### src/rtl/fb_rect_writer_if.sv
// Command and pixel-write bus between the render FSM, the rectangle
// writer engine and the frame buffer write port.
interface fb_rect_writer_if;
    // command channel
    logic        cmd_valid;
    logic        cmd_ready;
    logic        cmd_clear;
    logic [7:0]  cmd_x;
    logic [7:0]  cmd_y;
    logic [7:0]  cmd_w;
    logic [7:0]  cmd_h;
    logic [2:0]  cmd_color;
    // frame buffer write channel
    logic        wr_en;
    logic [15:0] wr_addr;
    logic [2:0]  wr_data;
    logic        wr_ready;

    // issuer of commands and owner of the frame buffer memory
    modport master (
        output cmd_valid, cmd_clear, cmd_x, cmd_y, cmd_w, cmd_h, cmd_color, wr_ready,
        input  cmd_ready, wr_en, wr_addr, wr_data
    );

    // the writer engine
    modport slave (
        input  cmd_valid, cmd_clear, cmd_x, cmd_y, cmd_w, cmd_h, cmd_color, wr_ready,
        output cmd_ready, wr_en, wr_addr, wr_data
    );
endinterface

### src/rtl/fb_rect_writer.sv
// Rectangle-fill / screen-clear write engine for the 3-bit render frame
// buffer. Emits one pixel write per accepted cycle in row-major order,
// addr = y*PX_WIDTH + x, with rectangles clipped to the screen.
module fb_rect_writer #(
    parameter int PX_WIDTH  = 160,
    parameter int PX_HEIGHT = 120
) (
    input  logic              clk,
    input  logic              clr,
    fb_rect_writer_if.slave   bus,
    output logic              busy,
    output logic              done
);

    localparam logic [8:0]  W9  = 9'(PX_WIDTH);
    localparam logic [8:0]  H9  = 9'(PX_HEIGHT);
    localparam logic [15:0] W16 = 16'(PX_WIDTH);

    typedef enum logic [1:0] {IDLE, DRAW, DONE} state_t;

    state_t      state, state_nxt;
    logic [8:0]  x, y, x0, x1, y1;
    logic [15:0] addr, row_start;
    logic [2:0]  color;

    logic        accept, fire, last_col, last_px, empty;
    logic [8:0]  bx0, by0, bx1, by1, sx, sy;
    logic [15:0] start_addr;

    // Clipped bounds and start address of the command on the bus
    always_comb begin
        sx    = {1'b0, bus.cmd_x} + {1'b0, bus.cmd_w};
        sy    = {1'b0, bus.cmd_y} + {1'b0, bus.cmd_h};
        bx0   = '0;
        by0   = '0;
        bx1   = W9;
        by1   = H9;
        empty = 1'b0;
        if (!bus.cmd_clear) begin
            bx0   = {1'b0, bus.cmd_x};
            by0   = {1'b0, bus.cmd_y};
            bx1   = (sx > W9) ? W9 : sx;
            by1   = (sy > H9) ? H9 : sy;
            empty = (bus.cmd_w == '0) || (bus.cmd_h == '0) || (bx0 >= W9) || (by0 >= H9);
        end
        start_addr = 16'(by0) * W16 + 16'(bx0);
    end

    assign accept   = (state == IDLE) && bus.cmd_valid;
    assign fire     = (state == DRAW) && bus.wr_ready;
    assign last_col = (x == x1 - 9'd1);
    assign last_px  = last_col && (y == y1 - 9'd1);

    // State register
    always_ff @(posedge clk or posedge clr) begin
        if (clr) state <= IDLE;
        else     state <= state_nxt;
    end

    // Next-state and handshake outputs
    always_comb begin
        state_nxt     = state;
        bus.cmd_ready = 1'b0;
        bus.wr_en     = 1'b0;
        busy          = 1'b0;
        done          = 1'b0;
        case (state)
            IDLE: begin
                bus.cmd_ready = 1'b1;
                if (accept) state_nxt = empty ? DONE : DRAW;
            end
            DRAW: begin
                bus.wr_en = 1'b1;
                busy      = 1'b1;
                if (fire && last_px) state_nxt = DONE;
            end
            DONE: begin
                busy      = 1'b1;
                done      = 1'b1;
                state_nxt = IDLE;
            end
            default: state_nxt = IDLE;
        endcase
    end

    // Raster walker: row base is stepped by PX_WIDTH so the loop needs no multiply
    always_ff @(posedge clk or posedge clr) begin
        if (clr) begin
            x         <= '0;
            y         <= '0;
            x0        <= '0;
            x1        <= '0;
            y1        <= '0;
            addr      <= '0;
            row_start <= '0;
            color     <= '0;
        end else if (accept) begin
            x         <= bx0;
            y         <= by0;
            x0        <= bx0;
            x1        <= bx1;
            y1        <= by1;
            addr      <= start_addr;
            row_start <= start_addr;
            color     <= bus.cmd_color;
        end else if (fire && !last_px) begin
            if (last_col) begin
                x         <= x0;
                y         <= y + 9'd1;
                row_start <= row_start + W16;
                addr      <= row_start + W16;
            end else begin
                x    <= x + 9'd1;
                addr <= addr + 16'd1;
            end
        end
    end

    assign bus.wr_addr = addr;
    assign bus.wr_data = color;

endmodule

### src/flat_wrapper.sv
// flat-port wrapper written by rule: the top's interface ports become plain ports
module fb_rect_writer_flat 
#(
    parameter int PX_WIDTH  = 160,
    parameter int PX_HEIGHT = 120
)
  (clk, clr, busy, done, bus_cmd_valid, bus_cmd_clear, bus_cmd_x, bus_cmd_y, bus_cmd_w, bus_cmd_h, bus_cmd_color, bus_wr_ready, bus_cmd_ready, bus_wr_en, bus_wr_addr, bus_wr_data);
  fb_rect_writer_if bus_i ();
  input  logic clk;
  input  logic clr;
  output logic busy;
  output logic done;
  input wire logic [$bits(bus_i.cmd_valid)-1:0] bus_cmd_valid;
  input wire logic [$bits(bus_i.cmd_clear)-1:0] bus_cmd_clear;
  input wire logic [$bits(bus_i.cmd_x)-1:0] bus_cmd_x;
  input wire logic [$bits(bus_i.cmd_y)-1:0] bus_cmd_y;
  input wire logic [$bits(bus_i.cmd_w)-1:0] bus_cmd_w;
  input wire logic [$bits(bus_i.cmd_h)-1:0] bus_cmd_h;
  input wire logic [$bits(bus_i.cmd_color)-1:0] bus_cmd_color;
  input wire logic [$bits(bus_i.wr_ready)-1:0] bus_wr_ready;
  output wire logic [$bits(bus_i.cmd_ready)-1:0] bus_cmd_ready;
  output wire logic [$bits(bus_i.wr_en)-1:0] bus_wr_en;
  output wire logic [$bits(bus_i.wr_addr)-1:0] bus_wr_addr;
  output wire logic [$bits(bus_i.wr_data)-1:0] bus_wr_data;
  assign bus_i.cmd_valid = bus_cmd_valid;
  assign bus_i.cmd_clear = bus_cmd_clear;
  assign bus_i.cmd_x = bus_cmd_x;
  assign bus_i.cmd_y = bus_cmd_y;
  assign bus_i.cmd_w = bus_cmd_w;
  assign bus_i.cmd_h = bus_cmd_h;
  assign bus_i.cmd_color = bus_cmd_color;
  assign bus_i.wr_ready = bus_wr_ready;
  assign bus_cmd_ready = bus_i.cmd_ready;
  assign bus_wr_en = bus_i.wr_en;
  assign bus_wr_addr = bus_i.wr_addr;
  assign bus_wr_data = bus_i.wr_data;
  fb_rect_writer #(.PX_WIDTH(PX_WIDTH), .PX_HEIGHT(PX_HEIGHT)) u_core (.clk(clk), .clr(clr), .bus(bus_i), .busy(busy), .done(done));
endmodule
### config.mk
export PLATFORM = asap7
export DESIGN_NAME = fb_rect_writer_flat
export DESIGN_NICKNAME = d
export VERILOG_FILES = /design/src/rtl/fb_rect_writer_if.sv /design/src/rtl/fb_rect_writer.sv /design/src/flat_wrapper.sv
export SDC_FILE = /design/constraint.sdc
export NUM_CORES = 1
export LEC_CHECK = 0
export ABC_CLOCK_PERIOD_IN_PS = 471
export BUFFER_PORTS_ARGS = -buffer_cell BUFx2_ASAP7_75t_R
export CAP_MARGIN = 20
export CORE_AREA = 1 1 17.4 17.6
export CORNER = TC
export CTS_CLUSTER_SIZE = 16
export DETAILED_ROUTE_END_ITERATION = 12
export DIE_AREA = 0 0 18.4 18.6
export PLACE_DENSITY = 0.51
export REMOVE_ABC_BUFFERS = 1
export SLEW_MARGIN = 20
export SYNTH_ARGS = -nofsm -noshare
export SYNTH_HDL_FRONTEND = slang
export SYNTH_SLANG_ARGS = --single-unit
### constraint.sdc
# times in ps, capacitances in fF
create_clock -name clk -period 471 [get_ports clk]
set_input_delay 94.2 -clock clk [delete_from_list [all_inputs] [get_ports clk]]
set_output_delay 94.2 -clock clk [all_outputs]
set_load 0.5 [all_outputs]
* Word-level counts from Yosys, hierarchy flattened
Cells that the tools add are included.
** Word-level totals
- Bits in latches :: 0
- Word-level logic and storage cells :: 73
- Input bits :: 40
- Output and inout port bits :: 23
- Flip-flop bits (word level) :: 82
- Memory bits (read-only) :: 0
- Bits in writable memories :: 0
- Memories kept :: 0
** Operators by class
- Equality and inequality tests :: 6
- Reduce and logical (&&, ||, !) cells :: 17
- Div/mod/pow operators :: 0
- Add/sub/neg operators :: 9
- Magnitude comparators :: 4
- Mux-type cells :: 27
- Multiply operators :: 1
- Shifts and indexed selects :: 0
- Bitwise operators :: 0
** Operators with widths (number)
- two-way mux 16 bit :: 6
- two-way mux 9 bit :: 10
- adder 8 x 8 -> 9 bit :: 2
- adder 9 x 1 -> 9 bit (second input constant) :: 2
- equality test 9 bit :: 2
- subtractor 9 x 1 -> 9 bit (second input constant) :: 2
- adder 16 x 1 -> 16 bit (second input constant) :: 1
- adder 16 x 8 -> 16 bit :: 1
- adder 16 x 8 -> 16 bit (second input constant) :: 1
- zero test 8 bit :: 2
- two-way mux 8 bit :: 2
- multiplier 8 x 3 -> 11 bit (second input constant) :: 1
- > comparator 9 x 7 -> 1 bit (second input constant) :: 1
- > comparator 9 x 8 -> 1 bit (second input constant) :: 1
- greater-or-equal comparator 8 x 7 -> 1 bit (second input constant) :: 1
- greater-or-equal comparator 8 bit (second input constant) :: 1
- two-way mux 2 bit :: 3
- logical AND 1 bit :: 5
- two-way mux 1 bit :: 5
- one-hot mux 2 bit (2 select lines) :: 1
- AND reduction 2 bit :: 2
- nonzero test 2 bit :: 2
- logical OR 1 bit :: 3
- equality test 2 x 1 -> 1 bit (second input constant) :: 1
- 6 further kinds :: 6

* Logic depth before layout (Yosys ltp)
Gate-level depths: netlist of run 1.
- Depth after elaboration :: 8
- Depth in mapped cells :: 13
- Mapped depth without buffers :: 12

* Worst setup path before layout of run 1
Ideal clock, no wire load.
- Path kind :: input-to-reg
- From :: input bus_cmd_y[3]
- To :: register u_core.addr[15], in the netlist u_core.bus.wr_addr[15]
- Data arrival time :: 453.7 ps
- Setup time :: 28.5 ps
- Slack :: -11.3 ps
- Required time :: 442.5 ps
- Buffers on the path :: 1
- Cell stages on the path :: 13
- Path through :: BUFx2 > XNOR2x2 > XNOR2x2 > OA211x2 > OA21x2 > AND3x1 > INVx1 > OR3x1 > FAx1 > OA21x2 > NOR2x1 > AO21x1 > AOI221x1
** Between the ends
- Cells in the longest elaborated chain, start to end :: 4
** Ends and longest elaborated chain
- start: declaration :: line flat_wrapper.sv:16 : input wire logic [$bits(bus_i.cmd_y)-1:0] bus_cmd_y;
- two-way mux 8 bit :: line fb_rect_writer.sv:39 : if (!bus.cmd_clear) begin
- multiplier 8 x 3 -> 11 bit :: line fb_rect_writer.sv:46 : start_addr = 16'(by0) * W16 + 16'(bx0);
- adder 16 x 8 -> 16 bit :: line fb_rect_writer.sv:46
- two-way mux 16 bit :: line fb_rect_writer.sv:97 : end else if (accept) begin
- end signal: assignment :: line fb_rect_writer.sv:103 : addr <= start_addr;
- end signal: assignment :: line fb_rect_writer.sv:111 : addr <= row_start + W16;
- end signal: assignment :: line fb_rect_writer.sv:114 : addr <= addr + 16'd1;
- end: declaration :: line fb_rect_writer.sv:23 : logic [15:0] addr, row_start;
Every way passes these cells.
A chain may end at the register's enable or synchronous reset.

* Worst setup path after layout of run 1
- From :: register u_core.x1[3]
- To :: register u_core.x[1]
** Between the ends
- Cells in the longest elaborated chain, start to end :: 6
- Elaborated cells between the ends (all ways) :: 9
- Classes of those cells :: add/sub (1); eq/ne (1); mux (3); reduce/logical (4)
** Ends and longest elaborated chain
- start: declaration :: line fb_rect_writer.sv:22 : logic [8:0] x, y, x0, x1, y1;
- start signal: assignment :: line fb_rect_writer.sv:92 : x1 <= '0;
- start signal: assignment :: line fb_rect_writer.sv:101 : x1 <= bx1;
- subtractor 9 x 1 -> 9 bit (*) :: line fb_rect_writer.sv:51 : assign last_col = (x == x1 - 9'd1);
- equality test 9 bit (*) :: line fb_rect_writer.sv:51
- logical AND 1 bit :: line fb_rect_writer.sv:52 : assign last_px = last_col && (y == y1 - 9'd1);
- zero test 1 bit :: line fb_rect_writer.sv:106 : end else if (fire && !last_px) begin
- logical AND 1 bit :: line fb_rect_writer.sv:106
- nonzero test 2 bit (no source line)
- end signal: assignment :: line fb_rect_writer.sv:113 : x <= x + 9'd1;
- end: declaration :: line fb_rect_writer.sv:22
Every way passes the cells marked *; elsewhere a longest branch is shown, timed or not. The select of a mux whose other input is x is not followed.

==> results of run 1 <==
-- synth_stat cells --
master and count:
AND4x2 3, OR3x1 30, AO32x1 16, AND2x2 27, AO211x2 3, BUFx2 32, AOI21x1 25, INVx1 78
AND4x1 7, BUFx4f 1, BUFx3 3, XNOR2x1 1, BUFx6f 4, AOI22x1 10, AO221x2 1, OA21x2 39
NOR3x1 1, XOR2x2 26, AND5x1 4, AND3x1 32, NAND3x1 5, AO21x1 49, MAJx2 16, OR5x1 5
OA22x2 1, AO222x2 1, NOR2x1 14, AO22x1 4, DFFASRHQNx1 78, AOI221x1 3, TIEHIx1 1, AOI211x1 4
NAND2x1 30, AO31x2 1, OAI21x1 24, XNOR2x2 41, OA221x2 1, OR4x1 9, OR2x2 22, FAx1 8
OA211x2 19, OAI22x1 8, NAND2x2 1
-- sequential cells by signal, summed over array words and instances, names as in the netlist --
signal	cells
u_core.bus.wr_data	3
u_core.bus.wr_addr	16
u_core.y1	7
u_core.row_start	16
u_core.state	2
u_core.x1	8
u_core.x	9
u_core.y	9
u_core.x0	8
-- cell families (layout without fill, tap and decap cells) --
family / Yosys count / after routing / share of synthesized area (%)
DFF: 78 / 78 / 31.8
and+or+nand+nor: 190 / 190 / 19.1
other: 1 / 78 / 0.0471
adders and majority gates: 24 / 24 / 4.02
xor gates and xnor gates: 68 / 68 / 11.8
buffers and inverters: 118 / 210 / 7.22
AOI/OAI and AO/OA: 209 / 209 / 26.0
-- worst register-to-register path: stages (launching register included) --
cell and delay [ps]:
DFFASRHQNx1 75, AND4x2 53, AND4x2 47, XNOR2x1 24
AO221x2 37, AND4x2 45, OR2x2 28, NAND2x2 39
OA211x2 70, AOI21x1 14
-- metrics by stage --
| stage | setup TNS, ps | power, W |
|---|---|---|
| 2_1_floorplan | -233 | 0.000953 |
| 3_3_place_gp | 0 | 0.00109 |
| 3_5_place_dp | 0 | 0.00110 |
| 4_1_cts | 0 | 0.00123 |
| 5_1_grt | 0 | 0.00128 |
| 6_report | 0 | 0.00123 |
-- area by class of cell --
| type | count | area, µm² | share of cell area [%] |
|---|---|---|---|
| tie cells | 78 | 3.41 | 3.15 |
| flip-flops and latches | 78 | 29.6 | 27.3 |
| well taps | 122 | 3.56 | 3.28 |
| clock buffers | 10 | 1.12 | 1.04 |
| clock inverters | 6 | 1.04 | 0.955 |
| repair buffers | 116 | 9.71 | 8.96 |
| inverters | 78 | 3.43 | 3.16 |
| multi-input cells | 491 | 56.5 | 52.2 |
-- report_power, final --
part           total, W  switching (W)  internal [W]
sequential     0.000382      0.0000883      0.000294
combinational  0.000711       0.000325      0.000386
clock          0.000136      0.0000843     0.0000515
total           0.00123       0.000497      0.000731
-- how the worst max path moves through the flow --
stage	start	to	cells past startpoint	slack, ps
after floorplan	u_core.x1[1]	u_core.y[3]	9	-29
after global placement	bus_cmd_y[1]	u_core.bus.wr_addr[15]	13	11
after detailed placement	bus_cmd_y[0]	u_core.y1[2]	12	3
after CTS	u_core.x1[3]	u_core.x[1]	9	21
after global routing	u_core.x1[3]	u_core.x[1]	9	5
final	u_core.x1[3]	u_core.x[1]	9	19
-- per-layer routing --
layer / wire [µm] / part of all wire (%) / vias up
M1: - / - / 2633
M6: 0 / 0 / 0
M5: 43 / 1.9 / 0
M3: 1130 / 51 / 323
M7: 0 / 0 / -
M2: 895 / 41 / 4095
M4: 141 / 6.4 / 47
==> summary.md, run 1 <==
| Metric | Value |
|---|---|
| DIE AREA | `342 µm²` |
| Number of detailed-route iterations in the first pass | `4` |
| Worst r2r dst | `u_core.x[1]` |
| Yosys top cell area share | `a little under a third` |
| Skew-Pair Late Insertion Delay | `67 ps` |
| Critical R2R Launch | `u_core.x1[3]` |
| M3 usage | `~16%` |
| Synth Register Bits | `just under 80` |
| Detailed placer's ending HPWL | `1670 µm` |
| Core Box Area | `269 µm²` |
| WHS | `55.9 ps` |
| Relative slew slack | `43.0%` |
| GRT M2 Usage | `17.9%` |
| Post-Route WL | `2210 µm` |
| Clk sinks | `78` |
| Status | `completed` |
| Cell mode on critical path | `AND4x2` |
| Setup Fix Bufs, Post-CTS | `0` |
| Largest net degree at the start of global routing | `53` |
| Worst clock skew | `5.78 ps` |
| Delay-heaviest family, CP | `simple AND/OR/NAND/NOR gates` |
| Global route overflow | `0` |
| M4 Usage GRT | `1.77%` |
| Gate count after technology mapping | `between 600 and 700` |
| Most frequent cells in the layout | `DFFASRHQNx1 (78), TIEHIx1 (78), INVx1 (77)` |
| Hold Buf Count CTS | `0` |
| Place WS | `approximately 2.9 ps` |
| Placement Cell Area | `106 µm²` |
| Share of layout cells above drive strength 1 | `39.1%` |
| CTS tree | `built` |
| Worst setup path category | `register to register` |
| Pins Over Slew Limit | `0` |
| Starting Density | `34.5%` |
| Hold Path Origin | `u_core.x0[4]` |
| Number of global-route vias before repair | `6,638` |
| Number of synthesis warnings | `1` |
| Cell leakage power | `79.1 nW` |
| Root buffer cell | `BUFx4` |
| Leading post-synthesis cells by cell area | `DFFASRHQNx1 (32%), XNOR2x2 (7.1%), AO21x1 (4.6%)` |
| Crit path DAT | `500 ps` |
| Number of port buffers | `62` |
| Cell at the slowest stage of the critical path | `DFFASRHQNx1` |
| Mean post-synth cell area | `0.135 µm²` |
| N_diodes | `0` |
| Hold depth | `1` |
| Vias per Instance | `slightly above 7` |
| Crit-path cells | `AND4x2 -> AND4x2 -> XNOR2x1 -> AO221x2 -> AND4x2 -> OR2x2 -> NAND2x2 -> OA211x2 -> AOI21x1` |
| CTS H-tree depth | `3` |
| Final instance area | `108 µm²` |
| Layout area overhead | `16.7%` |
| Placed cells | `963` |
| Final Core Density | `between 40% and 50%` |
| Area of the mapped netlist | `92.8 µm²` |
| FP Rows | `between 60 and 70` |
| Die H | `18.6 µm` |
| # nets final | `900` |
| Hold Crit Class | `register to register` |
| Fillers | `1,345` |
| DRT iter0 DRCs | `153` |
| Worst path bufs/invs | `0` |
| Endpoints failing hold | `0` |
| Post-route setup slack | `between 15 and 20 ps` |
| RePlAce Congestion | `0.540` |
| Remaining antenna violation count | `0` |
| Leading area contributor after synthesis | `DFFASRHQNx1` |
| RSZ-0062 raised after global routing | `false` |
| First-pass GRT wire length | `3420 µm` |
| Final min period | `452 ps` |
| Worst slew pin tran | `182 ps` |
| Worst IR Drop VDD | `4.34 mV` |
| Crit-path max cell delay | `75 ps` |
| Top-Level Pins | `63` |
| Maximum clock rate | `between 2000 and 2500 MHz` |
| Crit-path max FO | `26` |
| Final std cells w/o fill | `979` |
| Wire length per cell | `2.25 µm` |
| Resized Gates After CTS | `0` |
| R2R depth | `9` |
| Via count | `7,098` |
| CTS Buf Count | `9` |
| Post-synthesis sequential area ratio | `31.8%` |
| Max cap viols | `0` |
| GRT busiest layer | `M2` |
| Cell variety after synth | `between 40 and 50` |
| Pwr dens | `roughly 11,000 nW/µm²` |
| Crit. End Element | `register` |
| DRC violations left | `0` |
| GRT Overall Usage | `7.73%` |
| Final setup viols | `0` |
| Reg2Reg Setup Slack | `19 ps` |
| WHS Endpoint | `u_core.x0[4]` |
| Die Width | `18.4 µm` |
| Worst setup SP type | `register` |
| Clk buf depth | `2` |
| Final period util | `96.1%` |
| Worst path required time | `518 ps` |
| Clock slew at reported path FFs | `30 ps` |
(Power assumes the default switching activity.)
==> run 2: changes to the inputs <==
--- a/config.mk
+++ b/config.mk
@@ -10,6 +10,7 @@
 export CAP_MARGIN = 20
 export CORE_AREA = 1 1 17.4 17.6
 export CORNER = TC
+export CTS_BUF_LIST = BUFx8_ASAP7_75t_R
 export CTS_CLUSTER_SIZE = 16
 export DETAILED_ROUTE_END_ITERATION = 12
 export DIE_AREA = 0 0 18.4 18.6
==> run 2 against run 1 <==
  * First-iteration DRC count down 5.9%
  * Fmax up 0.38%
  * Routed wire length shrank 0.54%
  * Non-clock buffer count unchanged
  * Via count shrank 0.62%
  * Sequential power is essentially flat
  * Setup slack gained 1.7 ps
  * Clock-buffer cell count is 1 lower
  * Worst hold slack better by 0.59 ps
  * Combinational power about the same
  * Die area stayed put
  * Sequential share of layout area fell by 0.13 points
  * Critical endpoint unchanged
  * Highest routed layer unchanged
==> summary.md, run 2 (synthesis gave the netlist of run 1 again) <==
| Metric | Value |
|---|---|
| Status | `completed` |
| Crit path from | `u_core.x1[3]` |
| Sw Ratio | `39.8% (-0.68 points)` |
| N_diodes | `0 (unchanged)` |
| Hold Buf Count CTS | `0 (unchanged)` |
| Pins Over Slew Limit | `0 (unchanged)` |
| Share of layout cells above drive strength 1 | `39.1% (unchanged)` |
| Crit path DAT | `487 ps (-13 ps)` |
| Die H | `18.6 µm (unchanged)` |
| FP Rows | `61 (unchanged)` |
| # nets final | `900 (unchanged)` |
| Number of port buffers | `62 (unchanged)` |
| Starting Density | `34.5% (unchanged)` |
| Crit-path max FO | `26 (unchanged)` |
| CTS tree | `built` |
| Delay-heaviest family, CP | `simple AND/OR/NAND/NOR gates` |
| GRT Overall Usage | `7.72% (-0.014 points)` |
| Layout area overhead | `17.3%` |
| Worst setup path category | `register to register` |
| Worst IR Drop VDD | `4.40 mV (+1.2%)` |
| WHS | `56.5 ps (+0.593 ps)` |
| Clk buf depth | `2 (unchanged)` |
| Max cap viols | `0 (unchanged)` |
| Fillers | `1,339 (-0.45%)` |
| Clock slew at reported path FFs | `21 ps (-9 ps)` |
| Clk network pwr share | `12.7% (+1.6 points)` |
| CTS H-tree depth | `3 (unchanged)` |
| Most frequent cells in the layout | `DFFASRHQNx1 (78), TIEHIx1 (78), INVx1 (77)` |
| Remaining antenna violation count | `0 (unchanged)` |
| Top-Level Pins | `63 (unchanged)` |
| Crit-path max cell delay | `73 ps (-2 ps)` |
| Number of detailed-route iterations in the first pass | `6 (+2)` |
| Relative slew slack | `42.9% (-0.12 points)` |
| Maximum clock rate | `2220 MHz (+0.38%)` |
| First-pass GRT wire length | `3420 µm (about the same)` |
| Final period util | `95.7% (-0.37 points)` |
| Worst path required time | `507 ps (-11 ps)` |
| Skew-Pair Late Insertion Delay | `57 ps (-11 ps)` |
| Root buffer cell | `BUFx8` |
| Worst path bufs/invs | `0 (unchanged)` |
| Internal Power | `0.000755 W (+3.2%)` |
| RePlAce Congestion | `0.540 (unchanged)` |
| Cell leakage power | `79.9 nW (+1.0%)` |
| Cell at the slowest stage of the critical path | `DFFASRHQNx1` |
| DRC violations left | `0 (unchanged)` |
| Detailed placer's ending HPWL | `1670 µm (unchanged)` |
| Via count | `7,054 (-0.62%)` |
| DIE AREA | `342 µm² (unchanged)` |
| Setup TNS | `0 ps (unchanged)` |
| Worst slew pin tran | `183 ps (+0.370 ps)` |
| Vias per Instance | `7.21 (-0.62%)` |
| Hold Path Origin | `u_core.x0[4]` |
| Sequential Power Share | `30.6% (-0.5 points)` |
| Crit-path cells | `AND4x2 -> AND4x2 -> XNOR2x1 -> AO221x2 -> AND4x2 -> OR2x2 -> NAND2x2 -> OA211x2 -> AOI21x1` |
| Number of global-route vias before repair | `6,637 (-0.015%)` |
| Endpoints failing hold | `0 (unchanged)` |
| DRT iter0 DRCs | `144 (-5.9%)` |
| Pwr dens | `11,500 nW/µm² (+1.5%)` |
| Critical R2R Launch | `u_core.x1[3]` |
| Wire length per cell | `2.24 µm (-0.54%)` |
| Hold Crit Class | `register to register` |
| Final setup viols | `0 (unchanged)` |
| Logic gate share of total power | `56.7% (-1.1 points)` |
| Resized Gates After CTS | `0 (unchanged)` |
| Clk sinks | `78 (unchanged)` |
| Post-Route WL | `2200 µm (-0.54%)` |
| Global route overflow | `0 (unchanged)` |
| Worst clock skew | `4.76 ps (-1.03 ps)` |
| Crit. End Element | `register` |
| Largest net degree at the start of global routing | `53 (unchanged)` |
| CTS Buf Count | `9 (unchanged)` |
| Die Width | `18.4 µm (unchanged)` |
| Worst setup SP type | `register` |
| Setup Fix Bufs, Post-CTS | `0 (unchanged)` |
| Cell mode on critical path | `AND4x2` |
| Core Box Area | `269 µm² (unchanged)` |
| Final min period | `451 ps (-1.73 ps)` |
| RSZ-0062 raised after global routing | `false` |
| Switch Pwr | `0.000499 W (+0.32%)` |
run 2: cell types whose count changed in the layout (fill, tap and decap cells not counted), sizes merged:
cell / before / now
INV: 82 / 83
BUF: 126 / 125
run 2: per-layer routing:
metal | share of wire (%) | track usage (%) | vias up | routed length, µm
M7 | 0 | 0 | - | 0
M6 | 0 | 0 | 0 | 0
M5 | 1.9 | 1.42 | 0 | 42
M4 | 6.5 | 1.76 | 44 | 143
M3 | 51 | 16.4 | 296 | 1120
M2 | 40 | 17.9 | 4081 | 888
M1 | - | - | 2633 | -
run 2: power by group through the flow:
stage | clock network (W) | registers [W] | logic (W)
after detailed placement | 0 | 0.000389 | 0.000710
after floorplan | 0 | 0.000388 | 0.000565
after global placement | 0 | 0.000387 | 0.000704
after CTS | 0.000162 | 0.000384 | 0.000713
after global routing | 0.000168 | 0.000390 | 0.000744
final | 0.000160 | 0.000383 | 0.000711
run 2: final timing paths:
| path | to | slack [ps] | depth (start not counted) |
|---|---|---|---|
| setup / recovery | u_core.x[1] | 20 | 9 |
| hold / removal | u_core.x0[4] | 56 | 1 |
| setup reg to reg | u_core.x[1] | 20 | 9 |
| hold reg to reg | u_core.x0[4] | 56 | 1 |
| max in group asynchronous | u_core.y1[1] | 273 | 3 |
| min in group asynchronous | u_core.bus.wr_data[2] | 75 | 2 |
run 2: worst register-to-register path, stage by stage (launching register included):
cell         delay [ps]
DFFASRHQNx1          73
AND4x2               53
AND4x2               47
XNOR2x1              24
AO221x2              37
AND4x2               45
OR2x2                28
NAND2x2              39
OA211x2              69
AOI21x1              14
run 2: area by class of cell:
cell class	count	area (µm²)	share of cell area [%]
multi-input cells	491	56.5	51.9
flip-flops and latches	78	29.6	27.2
repair buffers	116	9.71	8.92
well taps	122	3.56	3.27
inverters	78	3.43	3.15
tie cells	78	3.41	3.13
clock buffers	9	1.57	1.45
clock inverters	7	1.09	1.00
run 2: per-stage QoR:
stage                     utilization [%]  total power [W]  worst slack, ps  area, µm²  cells
after floorplan                         -         0.000953            -29.4       92.9    725
after global placement               39.4          0.00109             11.2        106    963
after detailed placement             39.4          0.00110             2.93        106    963
after CTS                            40.4          0.00126             23.4        109    979
after global routing                 40.4          0.00130             7.24        109    979
final                                40.4          0.00125             20.3        109    979
==> run 3: changes to the inputs <==
--- a/config.mk
+++ b/config.mk
@@ -6,11 +6,12 @@
 export NUM_CORES = 1
 export LEC_CHECK = 0
 export ABC_CLOCK_PERIOD_IN_PS = 471
-export BUFFER_PORTS_ARGS = -buffer_cell BUFx2_ASAP7_75t_R
+export BUFFER_PORTS_ARGS = -buffer_cell BUFx4_ASAP7_75t_R
 export CAP_MARGIN = 20
 export CORE_AREA = 1 1 17.4 17.6
 export CORNER = TC
 export CTS_BUF_LIST = BUFx8_ASAP7_75t_R
+export CTS_CLUSTER_DIAMETER = 8
 export CTS_CLUSTER_SIZE = 16
 export DETAILED_ROUTE_END_ITERATION = 12
 export DIE_AREA = 0 0 18.4 18.6
==> run 3 against run 2 <==
  * Highest routed layer unchanged
  * Largest power group unchanged
  * Largest cell class unchanged
  * Clock-buffer cell count stayed put
  * First-iteration DRC count is 3.5% lower
  * Clock skew is 0.82 ps lower
  * Power is 1.7% higher
  * Worst hold slack worse by 0.18 ps
==> summary.md, run 3 (synthesis gave the netlist of run 1 again) <==
| Metric | Value |
|---|---|
| Delay-heaviest family, CP | `simple AND/OR/NAND/NOR gates` |
| Worst slew pin tran | `166 ps (-17.0 ps)` |
| CTS tree | `built` |
| Resized Gates After CTS | `0 (unchanged)` |
| Final min period | `456 ps (+5.63 ps)` |
| Clk sinks | `78 (unchanged)` |
| # nets final | `895 (-0.56%)` |
| Worst IR Drop VDD | `4.04 mV (-8.0%)` |
| RSZ-0062 raised after global routing | `false` |
| Post-Route WL | `2220 µm (+1.1%)` |
| Maximum clock rate | `2190 MHz (-1.2%)` |
| DIE AREA | `342 µm² (unchanged)` |
| Relative slew slack | `48.2% (+5.3 points)` |
| Share of layout cells above drive strength 1 | `38.7% (-0.36 points)` |
| RePlAce Congestion | `0.549 (+1.6%)` |
| Worst setup SP type | `register` |
| Number of port buffers | `62 (unchanged)` |
| Clock slew at reported path FFs | `19 ps (-2 ps)` |
| Status | `completed` |
| Cell leakage power | `82.6 nW (+3.5%)` |
| Number of global-route vias before repair | `6,637 (unchanged)` |
| First-pass GRT wire length | `3460 µm (+1.1%)` |
| Crit-path max FO | `11 (-58%)` |
| Root buffer cell | `BUFx8` |
| Via count | `7,076 (+0.31%)` |
| Die H | `18.6 µm (unchanged)` |
| Die Width | `18.4 µm (unchanged)` |
| M3 WL | `1140 µm (+1.9%)` |
| Global route overflow | `0 (unchanged)` |
| Pins Over Slew Limit | `0 (unchanged)` |
| Clk buf depth | `2 (unchanged)` |
| Core Box Area | `269 µm² (unchanged)` |
| Worst path bufs/invs | `1 (+1)` |
| Final setup viols | `0 (unchanged)` |
| Max cap viols | `0 (unchanged)` |
| N_diodes | `0 (unchanged)` |
| Worst clock skew | `3.94 ps (-0.821 ps)` |
| Layout area overhead | `18.7%` |
| Final instance area | `110 µm² (+1.3%)` |
| GRT Overall Usage | `7.86% (+0.14 points)` |
| Crit-path cells | `AND4x2 -> AND4x2 -> NOR3x1 -> AO221x2 -> AND4x2 -> OA21x2 -> AO21x1 -> BUFx3 -> NAND2x1 -> OA21x2` |
| Most frequent cells in the layout | `DFFASRHQNx1 (78), TIEHIx1 (78), INVx1 (77)` |
| Hold Crit Class | `register to register` |
| Final period util | `96.9% (+1.2 points)` |
| CTS H-tree depth | `3 (unchanged)` |
| Total power | `0.00127 W (+1.7%)` |
| DR WL M4 | `129 µm (-9.8%)` |
| Pwr dens | `11,600 nW/µm² (+0.39%)` |
| Wire length per cell | `2.28 µm (+1.6%)` |
| FP Rows | `61 (unchanged)` |
| WHS | `56.3 ps (-0.182 ps)` |
| Starting Density | `34.5% (unchanged)` |
| Worst path required time | `510 ps (+3 ps)` |
| Crit-path max cell delay | `71 ps (-2 ps)` |
| Detailed placer's ending HPWL | `1680 µm (+0.65%)` |
| CTS Buf Count | `9 (unchanged)` |
| Number of detailed-route iterations in the first pass | `4 (-2)` |
| Vias per Instance | `7.26 (+0.83%)` |
| Fillers | `1,381 (+3.1%)` |
| Crit path DAT | `495 ps (+9 ps)` |
| Worst setup path category | `register to register` |
| Largest net degree at the start of global routing | `53 (unchanged)` |
| Cell at the slowest stage of the critical path | `DFFASRHQNx1` |
| Skew-Pair Late Insertion Delay | `56 ps (about the same)` |
| Sequential cell area | `29.6 µm² (unchanged)` |
| Top-Level Pins | `63 (unchanged)` |
| Hold Buf Count CTS | `0 (unchanged)` |
| Endpoints failing hold | `0 (unchanged)` |
| M2 WL | `909 µm (+2.4%)` |
| Remaining antenna violation count | `0 (unchanged)` |
| DRC violations left | `0 (unchanged)` |
| Placement Cell Area | `108 µm² (+1.3%)` |
| Area of the multi-input gates | `56.5 µm² (unchanged)` |
| Setup Fix Bufs, Post-CTS | `0 (unchanged)` |
| Crit. End Element | `register` |
| DRT iter0 DRCs | `139 (-3.5%)` |
| Cell mode on critical path | `AND4x2` |
[run 3: changes by cell type in the layout (fill, tap and decap cells not counted)]
cell,change
BUFx6f,+2
BUFx4,+62
INVx4,-1
BUFx3,-6
BUFx10,-1
INVx3,+2
BUFx2,-62
INVx2,-1
[run 3: per-layer routing]
metal | vias to the layer above | share of wire [%] | global-route usage (%)
M4 | 44 | 5.8 | 1.47
M3 | 305 | 51 | 16.7
M2 | 4104 | 41 | 18.6
M6 | 0 | 0 | 0
M1 | 2623 | - | -
M5 | 0 | 1.7 | 1.38
M7 | - | 0 | 0
[run 3: per-stage QoR]
step / util (%) / TNS, ps / instances / worst slack, ps
floorplan: - / -233 / 725 / -29.4
CTS: 40.9 / 0 / 974 / 19.5
detailed placement: 39.9 / 0 / 958 / 1.63
global placement: 39.9 / 0 / 958 / 8.44
global route: 40.9 / 0 / 974 / 3.76
finish: 40.9 / 0 / 974 / 14.7
[run 3: layout make-up]
cell class / count / area share (%)
multi-input combinational: 491 / 51.3
inverter: 78 / 3.11
tie: 78 / 3.09
timing repair buffer: 111 / 10.1
tap: 122 / 3.23
sequential: 78 / 26.8
clock buffer: 9 / 1.43
clock inverter: 7 / 0.992
[run 3: path summary, 6_finish.rpt]
| check | from | endpoint | slack (ps) | cells after the start |
|---|---|---|---|---|
| hold / removal | u_core.row_start[1] | u_core.row_start[1] | 56 | 1 |
| setup reg to reg | u_core.x1[0] | u_core.row_start[10] | 15 | 10 |
| setup / recovery | u_core.x1[0] | u_core.row_start[10] | 15 | 10 |
| min in group asynchronous | clr | u_core.bus.wr_addr[4] | 80 | 2 |
| hold reg to reg | u_core.row_start[1] | u_core.row_start[1] | 56 | 1 |
| max in group asynchronous | clr | u_core.y1[2] | 278 | 3 |
[run 3: where the power goes]
part	internal (W)	switching (W)	total (W)
clock	0.0000738	0.0000859	0.000160
sequential	0.000295	0.0000911	0.000386
combinational	0.000404	0.000324	0.000728
